[src/rtl/qos_pkg.sv]
// Shared constants and types for the weighted round-robin QoS arbiter.
package qos_pkg;
    localparam int QOS_MAX_Q     = 16;
    localparam int QOS_DEF_CNT_W = 8;

    typedef logic [$clog2(QOS_MAX_Q)-1:0] qos_idx_t;
endpackage

[src/rtl/qos_rr_pick.sv]
// Combinational rotating priority encoder: first set bit of elig at or after ptr, wrapping.
module qos_rr_pick #(
    parameter int NUM_Q = 4,
    parameter int IDX_W = $clog2(NUM_Q)
) (
    input  logic [NUM_Q-1:0] elig,
    input  logic [IDX_W-1:0] ptr,
    output logic [NUM_Q-1:0] pick,
    output logic [IDX_W-1:0] idx,
    output logic             found
);
    always_comb begin
        pick  = '0;
        idx   = '0;
        found = 1'b0;
        // First pass covers ptr..NUM_Q-1, second pass the wrapped part 0..ptr-1.
        for (int i = 0; i < NUM_Q; i++) begin
            if (!found && elig[i] && (IDX_W'(i) >= ptr)) begin
                found   = 1'b1;
                pick[i] = 1'b1;
                idx     = IDX_W'(i);
            end
        end
        for (int i = 0; i < NUM_Q; i++) begin
            if (!found && elig[i] && (IDX_W'(i) < ptr)) begin
                found   = 1'b1;
                pick[i] = 1'b1;
                idx     = IDX_W'(i);
            end
        end
    end
endmodule

[src/rtl/qos_wrr_arb.sv]
// Weighted round-robin QoS arbiter: per-queue credits, work-conserving reload, registered grant.
module qos_wrr_arb
    import qos_pkg::*;
#(
    parameter int NUM_Q      = 4,
    parameter int CNT_W      = QOS_DEF_CNT_W,
    parameter int INTERLEAVE = 1,
    parameter int IDX_W      = $clog2(NUM_Q)
) (
    input  logic                   clk,
    input  logic                   rst,
    input  logic [NUM_Q-1:0]       req,
    input  logic [NUM_Q*CNT_W-1:0] weight,
    input  logic                   arb_nxt,
    output logic [NUM_Q-1:0]       gnt,
    output logic                   gnt_vld,
    output logic [IDX_W-1:0]       gnt_idx,
    output logic                   round_start
);
    logic [CNT_W-1:0] credit_q [NUM_Q];
    logic [CNT_W-1:0] credit_d [NUM_Q];
    logic [CNT_W-1:0] wt       [NUM_Q];
    logic [IDX_W-1:0] ptr_q, ptr_d;
    logic [NUM_Q-1:0] gnt_q, gnt_d;
    logic [IDX_W-1:0] gnt_idx_q, gnt_idx_d;
    logic             round_start_q, round_start_d;

    logic [NUM_Q-1:0] elig_live, elig_rld;
    logic [NUM_Q-1:0] live_pick, rld_pick;
    logic [IDX_W-1:0] live_idx, rld_idx;
    logic             live_found, rld_found;

    always_comb begin
        for (int i = 0; i < NUM_Q; i++) begin
            wt[i]        = weight[i*CNT_W +: CNT_W];
            elig_live[i] = req[i] && (credit_q[i] != '0);
            elig_rld[i]  = req[i] && (wt[i] != '0);
        end
    end

    qos_rr_pick #(.NUM_Q(NUM_Q), .IDX_W(IDX_W)) u_pick_live (
        .elig (elig_live),
        .ptr  (ptr_q),
        .pick (live_pick),
        .idx  (live_idx),
        .found(live_found)
    );

    // The reload picker sees the credits as they will be right after reload.
    qos_rr_pick #(.NUM_Q(NUM_Q), .IDX_W(IDX_W)) u_pick_rld (
        .elig (elig_rld),
        .ptr  (ptr_q),
        .pick (rld_pick),
        .idx  (rld_idx),
        .found(rld_found)
    );

    always_comb begin
        gnt_d         = gnt_q;
        gnt_idx_d     = gnt_idx_q;
        ptr_d         = ptr_q;
        credit_d      = credit_q;
        round_start_d = 1'b0;
        if (arb_nxt) begin
            if (live_found) begin
                gnt_d     = live_pick;
                gnt_idx_d = live_idx;
                for (int i = 0; i < NUM_Q; i++) begin
                    if (live_pick[i]) credit_d[i] = credit_q[i] - CNT_W'(1);
                end
            end else if (rld_found) begin
                gnt_d         = rld_pick;
                gnt_idx_d     = rld_idx;
                round_start_d = 1'b1;
                for (int i = 0; i < NUM_Q; i++) begin
                    credit_d[i] = rld_pick[i] ? (wt[i] - CNT_W'(1)) : wt[i];
                end
            end else begin
                gnt_d     = '0;
                gnt_idx_d = '0;
            end
            if (live_found || rld_found) begin
                if (INTERLEAVE != 0) begin
                    ptr_d = (gnt_idx_d == IDX_W'(NUM_Q-1)) ? '0 : gnt_idx_d + 1'b1;
                end else begin
                    ptr_d = gnt_idx_d;
                end
            end
        end
    end

    always_ff @(posedge clk) begin
        if (rst) begin
            gnt_q         <= '0;
            gnt_idx_q     <= '0;
            ptr_q         <= '0;
            round_start_q <= 1'b0;
            for (int i = 0; i < NUM_Q; i++) credit_q[i] <= '0;
        end else begin
            gnt_q         <= gnt_d;
            gnt_idx_q     <= gnt_idx_d;
            ptr_q         <= ptr_d;
            round_start_q <= round_start_d;
            credit_q      <= credit_d;
        end
    end

    assign gnt         = gnt_q;
    assign gnt_vld     = |gnt_q;
    assign gnt_idx     = gnt_idx_q;
    assign round_start = round_start_q;
endmodule
[config.mk]
export PLATFORM = ihp-sg13g2
export DESIGN_NAME = qos_wrr_arb
export DESIGN_NICKNAME = d
export VERILOG_FILES = /design/src/rtl/qos_pkg.sv /design/src/rtl/qos_rr_pick.sv /design/src/rtl/qos_wrr_arb.sv
export SDC_FILE = /design/constraint.sdc
export NUM_CORES = 1
export LEC_CHECK = 0
export BUFFER_PORTS_ARGS = -buffer_cell sg13g2_buf_4
export CORE_ASPECT_RATIO = 1.4
export CORE_MARGIN = 20
export CORE_UTILIZATION = 39
export DETAILED_ROUTE_END_ITERATION = 10
export PLACE_DENSITY = 0.68
export SETUP_SLACK_MARGIN = 0.5
export SLEW_MARGIN = 10
export SYNTH_ARGS = -nofsm -noshare
export SYNTH_HDL_FRONTEND = slang
export SYNTH_SLANG_ARGS = --single-unit
[constraint.sdc]
create_clock -name clk -period 1.8 [get_ports clk]
set_clock_uncertainty 0.2 [all_clocks]
set_input_delay 0.36 -clock clk [delete_from_list [all_inputs] [get_ports clk]]
set_output_delay 0.36 -clock clk [all_outputs]
set_load 0.05 [all_outputs]
* After elaboration in Yosys (flattened, before gate mapping)
Cells that the tools add are included.
** Storage, ports and cells
- Bits in registers :: 41
- Output and inout bits :: 8
- Input bits :: 39
- Logic and storage cells :: 145
** Operators by class
- Bitwise operators :: 1
- $lt $le $gt $ge :: 6
- $add $sub $neg :: 9
- Equality and inequality tests :: 5
- Mux-type cells :: 55
- Reduce and logical (&&, ||, !) cells :: 61
** Operator list (count)
- $mux 32 :: 2
- $mux 8 :: 8
- $reduce_bool 8->1 :: 8
- $sub 8x1->8 const B :: 8
- $logic_and 1x1->1 :: 32
- $mux 1 :: 29
- $mux 2 :: 14
- $logic_not 1->1 :: 12
- $reduce_and 3->1 :: 4
- $mux 4 :: 2
- $ne 2x2->1 const B :: 4
- $ge 1x2->1 const A :: 2
- $lt 1x2->1 const A :: 2
- $reduce_or 4->1 :: 1
- $reduce_or 3->1 :: 1
- $add 2x1->2 const B :: 1
- $eq 2x2->1 const B :: 1
- $ge 2x2->1 const A :: 1
- $lt 2x2->1 const A :: 1
- $reduce_and 2->1 :: 1
- $reduce_bool 2->1 :: 1
- $logic_or 1x1->1 :: 1
- $not 1->1 :: 1

* Logic depth before layout (Yosys ltp)
- Word-level depth :: 32
- Mapped depth :: 12
- Gate-level depth less buffers :: 8

* Hierarchy
A second synthesis with hierarchy kept.
** Second synthesis, totals
- Cells, all modules :: 464
- Area total of the unflattened synthesis :: 6023.7 µm²
** Modules (own cells, without submodules)
- qos_wrr_arb :: cells an instance 390, times used 1, sequential area each 2008.5 µm², area an instance 5326.9 µm²
- qos_rr_pick :: cells an instance 37, times used 2, sequential area each 0.0 µm², area an instance 348.4 µm²

* Least setup slack after synthesis
No wires, ideal clock.
- Kind :: input to register
- From :: in weight[27]
- To :: reg credit_q[17] (netlist name)
- Path buffers :: 4
- Required time :: 1.478 ns
- Arrival time :: 1.637 ns
- Setup time :: 0.122 ns
- Cell stages on the path :: 12
- Path slack :: -0.159 ns
- Path through :: or4_1 > buf_4 > o21ai_1 > buf_2 > nand4_1 > nor2b_2 > buf_8 > o21ai_1 > buf_8 > a21o_1 > a22oi_1 > nor2_1
** On the way
- Cells in the longest elaborated chain, start to end :: 18
- Elaborated cells between the ends (all ways) :: 22
- Those cells by class :: mux (8); reduce/logical (14)
** Ends and longest elaborated chain
- start, declared :: RTL line qos_wrr_arb.sv:13 : input logic [NUM_Q*CNT_W-1:0] weight,
- $reduce_bool 8->1 (*) :: RTL line qos_wrr_arb.sv:37 : elig_rld[i] = req[i] && (wt[i] != '0);
- $logic_and 1x1->1 (*) :: RTL line qos_wrr_arb.sv:37
- $logic_and 1x1->1 (*) :: RTL line qos_rr_pick.sv:18 : if (!found && elig[i] && (IDX_W'(i) >= ptr)) begin
- $mux 1 (*) :: RTL line qos_rr_pick.sv:18
- $logic_not 1->1 :: RTL line qos_rr_pick.sv:25 : if (!found && elig[i] && (IDX_W'(i) < ptr)) begin
- $logic_and 1x1->1 (2 in a row) :: RTL line qos_rr_pick.sv:25
- $mux 1 (*) :: RTL line qos_rr_pick.sv:25
- $logic_not 1->1 :: RTL line qos_rr_pick.sv:25
- $logic_and 1x1->1 (2 in a row) :: RTL line qos_rr_pick.sv:25
- $mux 1 :: RTL line qos_rr_pick.sv:25
- $logic_not 1->1 :: RTL line qos_rr_pick.sv:25
- $logic_and 1x1->1 (2 in a row) :: RTL line qos_rr_pick.sv:25
- $mux 1 :: RTL line qos_rr_pick.sv:25
- $reduce_bool 2->1 (no line)
- $reduce_and 3->1 (no line)
- end signal, assigned :: RTL line qos_wrr_arb.sv:104 : credit_q <= credit_d;
- end, declared :: RTL line qos_wrr_arb.sv:20 : logic [CNT_W-1:0] credit_q [NUM_Q];
Mark *: on every way between the ends. The rest lies on a longest branch, timed or not. The select of a mux whose other input is x is not followed.
A chain may end at the register's enable or synchronous reset.

* Final worst setup path
- From :: in weight[7]
- To :: reg credit_q[23] (netlist name)
** On the way
- Cells in the longest elaborated chain, start to end :: 29
- Elaborated cells between the ends (all ways) :: 34
- Those cells by class :: mux (12); reduce/logical (22)
** Ends and longest elaborated chain (RTL line)
- $reduce_bool 8->1 (*) :: qos_wrr_arb.sv:37
- $logic_and 1x1->1 (*) :: qos_wrr_arb.sv:37
- $logic_and 1x1->1 :: qos_rr_pick.sv:18
- $mux 1 :: qos_rr_pick.sv:18
- $logic_not 1->1 :: qos_rr_pick.sv:18
- $logic_and 1x1->1 (2 in a row) :: qos_rr_pick.sv:18
- $mux 1 :: qos_rr_pick.sv:18
- $logic_not 1->1 :: qos_rr_pick.sv:18
- [10 not listed]
- $logic_not 1->1 :: qos_rr_pick.sv:25
- $logic_and 1x1->1 (2 in a row) :: qos_rr_pick.sv:25
- $mux 1 :: qos_rr_pick.sv:25
- $logic_not 1->1 :: qos_rr_pick.sv:25
- $logic_and 1x1->1 (2 in a row) :: qos_rr_pick.sv:25
- $mux 1 :: qos_rr_pick.sv:25
- $reduce_bool 2->1 (no line)
- $reduce_and 3->1 (no line)
Marks and branches as above.

==> impl_metrics.prom <==
# TYPE chip_impl_metric gauge
chip_impl_info{name="setup.worst_path.end_class",value="register"} 1
chip_impl_metric{name="ctsHtreeMaxLevel",unit=""} 3
chip_impl_metric{name="detail_route.iter0.violations",unit=""} 289
chip_impl_metric{name="placement.io_buffers",unit=""} 46
chip_impl_metric{name="yosysWarningCount",unit=""} 1
chip_impl_metric{name="tap_cells",unit=""} 0
chip_impl_metric{name="final_design_area_no_fill",unit="um^2"} 8934
chip_impl_metric{name="drt_first_pass_iters",unit=""} 5
chip_impl_metric{name="via_count",unit=""} 4206
chip_impl_metric{name="slew_viol_final",unit=""} 0
chip_impl_metric{name="floorplan.initialDensity",unit=""} 0.4031
chip_impl_metric{name="layout_utilization",unit=""} 0.5917
chip_impl_info{name="result_of_the_run",value="finished, violations left"} 1
chip_impl_metric{name="grt_util_all_layers",unit=""} 0.07598
chip_impl_metric{name="die-height",unit="um"} 187.8
chip_impl_metric{name="antenna_found_initial",unit=""} 0
chip_impl_metric{name="routed_via_density",unit=""} 5.907
chip_impl_metric{name="worst-r2r-cell-count",unit=""} 12
chip_impl_metric{name="setup_ws",unit="ns"} -0.1801
chip_impl_metric{name="cts.hold.buffers_added",unit=""} 0
chip_impl_metric{name="maxSlewHeadroom",unit=""} 0.8762
chip_impl_metric{name="design.die.area",unit="um^2"} 27350
chip_impl_info{name="hold_path_class",value="reg -> reg"} 1
chip_impl_metric{name="floorplan.die.width",unit="um"} 145.6
chip_impl_metric{name="syn-mean-instance-area",unit="um^2"} 13.09
chip_impl_metric{name="grt_total_ovfl",unit=""} 0
chip_impl_metric{name="drt_drc_violations_left",unit=""} 0
chip_impl_metric{name="final_net_count",unit=""} 746
chip_impl_metric{name="metal4_wirelength",unit="mm"} 1.257
chip_impl_metric{name="leakagePower",unit="uW"} 0.4356
chip_impl_info{name="rsz0062_at_grt",value="true"} 1
chip_impl_metric{name="drv_fanout",unit=""} 0
chip_impl_metric{name="synth.yosys.seq_area_share",unit=""} 0.3300
chip_impl_metric{name="max_cap_check_violation_count",unit=""} 0
chip_impl_metric{name="critical_path_required",unit="ns"} 1.65
chip_impl_metric{name="vias_in_the_first_global_route",unit=""} 3935
chip_impl_metric{name="core_region_area",unit="um^2"} 15100
chip_impl_metric{name="cts.sinks",unit=""} 41
chip_impl_metric{name="core.rowCount",unit=""} 38
chip_impl_info{name="clock_tree.root_cell",value="buf_8"} 1
chip_impl_info{name="holdCritStartpoint",value="credit_q[15]"} 1
chip_impl_metric{name="finalHoldViolCount",unit=""} 0
chip_impl_metric{name="worst-slew-pin-transition",unit="ns"} 0.3104
chip_impl_metric{name="areaGrowthSynthToFinish",unit="%"} 46.77
chip_impl_metric{name="power_frac_comb",unit=""} 0.611
chip_impl_metric{name="setup.reg_to_reg.worst_slack",unit="ns"} -0.09
chip_impl_metric{name="postRouteAntennaNets",unit=""} 0
chip_impl_metric{name="holdPathStages",unit=""} 2
chip_impl_metric{name="post_dp_area",unit="um^2"} 7869
chip_impl_metric{name="post-dp-hpwl",unit="mm"} 11.70
chip_impl_metric{name="wl_per_instance",unit="um"} 21.72
chip_impl_metric{name="synthesis.area",unit="um^2"} 6087
chip_impl_metric{name="cell_internal_pwr",unit="uW"} 3765
chip_impl_metric{name="final_min_period_over_clock_period",unit=""} 1.100
chip_impl_metric{name="cts.clk_slew.worst_paths",unit="ns"} 0.03
chip_impl_info{name="worst_setup_path_start_kind",value="input port"} 1
chip_impl_metric{name="crit_fanout",unit=""} 7
chip_impl_metric{name="finalWeightedCongestion",unit=""} 0.5108
chip_impl_metric{name="synthCells",unit=""} 465
chip_impl_metric{name="postSynthRegisterBits",unit=""} 41
chip_impl_metric{name="irDropWorstVdd",unit="mV"} 13.96
chip_impl_info{name="r2r-start",value="credit_q[27]"} 1
chip_impl_metric{name="clk_path_buf_depth",unit=""} 2
chip_impl_info{name="crit_path_from",value="weight[7]"} 1
chip_impl_metric{name="detailedPlace.worstSlack",unit="ns"} -0.2339
chip_impl_metric{name="fmax",unit="GHz"} 0.5050
chip_impl_metric{name="ant_diodes",unit=""} 0
chip_impl_metric{name="clock_power_share",unit=""} 0.103
chip_impl_info{name="layout.cells.most_common_list",value="142 x buf_1, 68 x o21ai_1, 48 x buf_4"} 1
chip_impl_metric{name="cts_bufs_inserted",unit=""} 9
chip_impl_metric{name="total_wirelength_of_the_detailed_routed_design",unit="mm"} 15.47
chip_impl_metric{name="floorplan.io_pins",unit=""} 47
chip_impl_info{name="worstHoldEndpoint",value="credit_q[15]"} 1
chip_impl_info{name="regToRegEndpoint",value="credit_q[7]"} 1
chip_impl_info{name="timing.setup.critical_path_class",value="in -> reg"} 1
chip_impl_metric{name="post_synth_num_cell_types",unit=""} 34
chip_impl_info{name="synth.area.top_cells",value="dfrbpq_1 33%, o21ai_1 10%, a21oi_1 7.0%"} 1
chip_impl_metric{name="power.share.sequential",unit=""} 0.287
chip_impl_metric{name="route.metal3.wl",unit="mm"} 5.740
chip_impl_info{name="cts_tree",value="built"} 1
chip_impl_info{name="layout_commonest_cell",value="buf_1"} 1
chip_impl_metric{name="insertion_delay",unit="ns"} 0.18
chip_impl_metric{name="setup_viol_count_final",unit=""} 37
chip_impl_metric{name="timing.final.crit_period",unit="ns"} 1.980
chip_impl_info{name="yosysTopAreaCell",value="dfrbpq_1"} 1
chip_impl_metric{name="powerDensity",unit="nW/um^2"} 702.4
chip_impl_metric{name="total_switching_power",unit="uW"} 2510
chip_impl_metric{name="detail_route.wirelength.metal2",unit="mm"} 8.468
chip_impl_metric{name="global_route_wire_length_before_repair",unit="mm"} 24.35
chip_impl_metric{name="timing.critical_path.arrival",unit="ns"} 1.83
chip_impl_metric{name="grt_start_max_net_pins",unit=""} 9
chip_impl_metric{name="synth.top_cell.area_share",unit=""} 0.3300
chip_impl_info{name="highest_layer",value="Metal4"} 1
chip_impl_metric{name="ratio_of_cells_with_drive_above_1_in_the_final_layout",unit=""} 0.2219
chip_impl_info{name="violations_in_the_final_reports",value="setup timing"} 1
chip_impl_metric{name="switching_share",unit=""} 0.4000
## how the worst max path moves through the flow
stage | endpoint | slack [ns] | depth (start not counted)
final | credit_q[23] | -0.18 | 11
after global routing | credit_q[17] | -0.26 | 11
after CTS | credit_q[3] | -0.03 | 11
after detailed placement | credit_q[3] | -0.23 | 11
after global placement | credit_q[3] | -0.21 | 11
after floorplan | credit_q[17] | -0.14 | 12
## power groups by stage
stage,sequential (uW),combinational [uW],clock (uW)
2_1_floorplan,1840,2130,0
3_3_place_gp,1800,3120,0
3_5_place_dp,1810,3190,0
4_1_cts,1800,3490,667
5_1_grt,1830,4200,701
6_report,1800,3830,644
## per-stage QoR
step / TNS [ns] / hold slack (ns) / instances / power, uW
after floorplan: -1.741 / 0.07177 / 505 / 3964
after global placement: -4.497 / 0.08999 / 655 / 4916
after detailed placement: -5.082 / 0.1026 / 655 / 4999
after CTS: -0.1084 / 0.1103 / 683 / 5956
after global routing: -5.840 / 0.1310 / 712 / 6725
final: -3.535 / 0.1158 / 712 / 6275
## metal layers
layer	vias up	track usage
Metal5	-	0
Metal4	0	0.003987
Metal3	181	0.1004
Metal2	1881	0.2138
Metal1	2144	-
## layout make-up
| class | instances | area [um^2] |
|---|---|---|
| fill | 868 | 6165 |
| multi-input combinational | 366 | 3894 |
| timing repair buffer | 226 | 2359 |
| sequential | 41 | 2012 |
| tie | 41 | 297.6 |
| clock buffer | 9 | 212.3 |
| inverter | 22 | 121.6 |
| clock inverter | 7 | 38.10 |
## synthesized netlist by cell type (all sizes together)
library cell and instances:
xor2 5, or2 5, mux2 2, tiehi 1
a21oi 50, nor3 17, a221oi 6, and3 3
nand4 7, xnor2 12, buf 35, nand3 22
nand2b 7, nor2 51, a21o 19, nor2b 13
inv 22, a22oi 13, nand2 30, or4 10
and2 4, or3 4, nand3b 4, dfrbpq 41
o21ai 68, nor4 14
## timing repair
item / in CTS / in global routing
pin swaps: 46 / 55
gates cloned: 0 / 0
setup buffers: 12 / 29
endpoints found under the setup margin: 41 / 41
gates resized for setup: 43 / 38
## flip-flops by register name, summed over array words and instances (netlist names)
| signal | count |
|---|---|
| credit_q | 32 |
| round_start | 1 |
| ptr_q | 2 |
| gnt_idx | 2 |
| gnt | 4 |
## kinds of logic (layout without fill, tap and decap cells)
| kind of cell | Yosys count | after routing | synth area share |
|---|---|---|---|
| other | 1 | 41 | 0.001192 |
| AOI/OAI and AO/OA | 156 | 156 | 0.2557 |
| buffers and inverters | 57 | 264 | 0.07571 |
| xor gates and xnor gates | 17 | 17 | 0.04054 |
| DFF | 41 | 41 | 0.3300 |
| muxes | 2 | 2 | 0.005962 |
| and+or+nand+nor | 191 | 191 | 0.2909 |
## worst max-delay path, stage by stage
cell	delay [ns]
buf_16	0.06
or4_1	0.24
o21ai_1	0.19
nand4_1	0.21
nor2b_2	0.15
buf_2	0.08
o21ai_1	0.17
buf_4	0.18
a21o_1	0.09
a22oi_1	0.05
nor2_1	0.06
No activity file was read; power rests on OpenSTA's default activity.
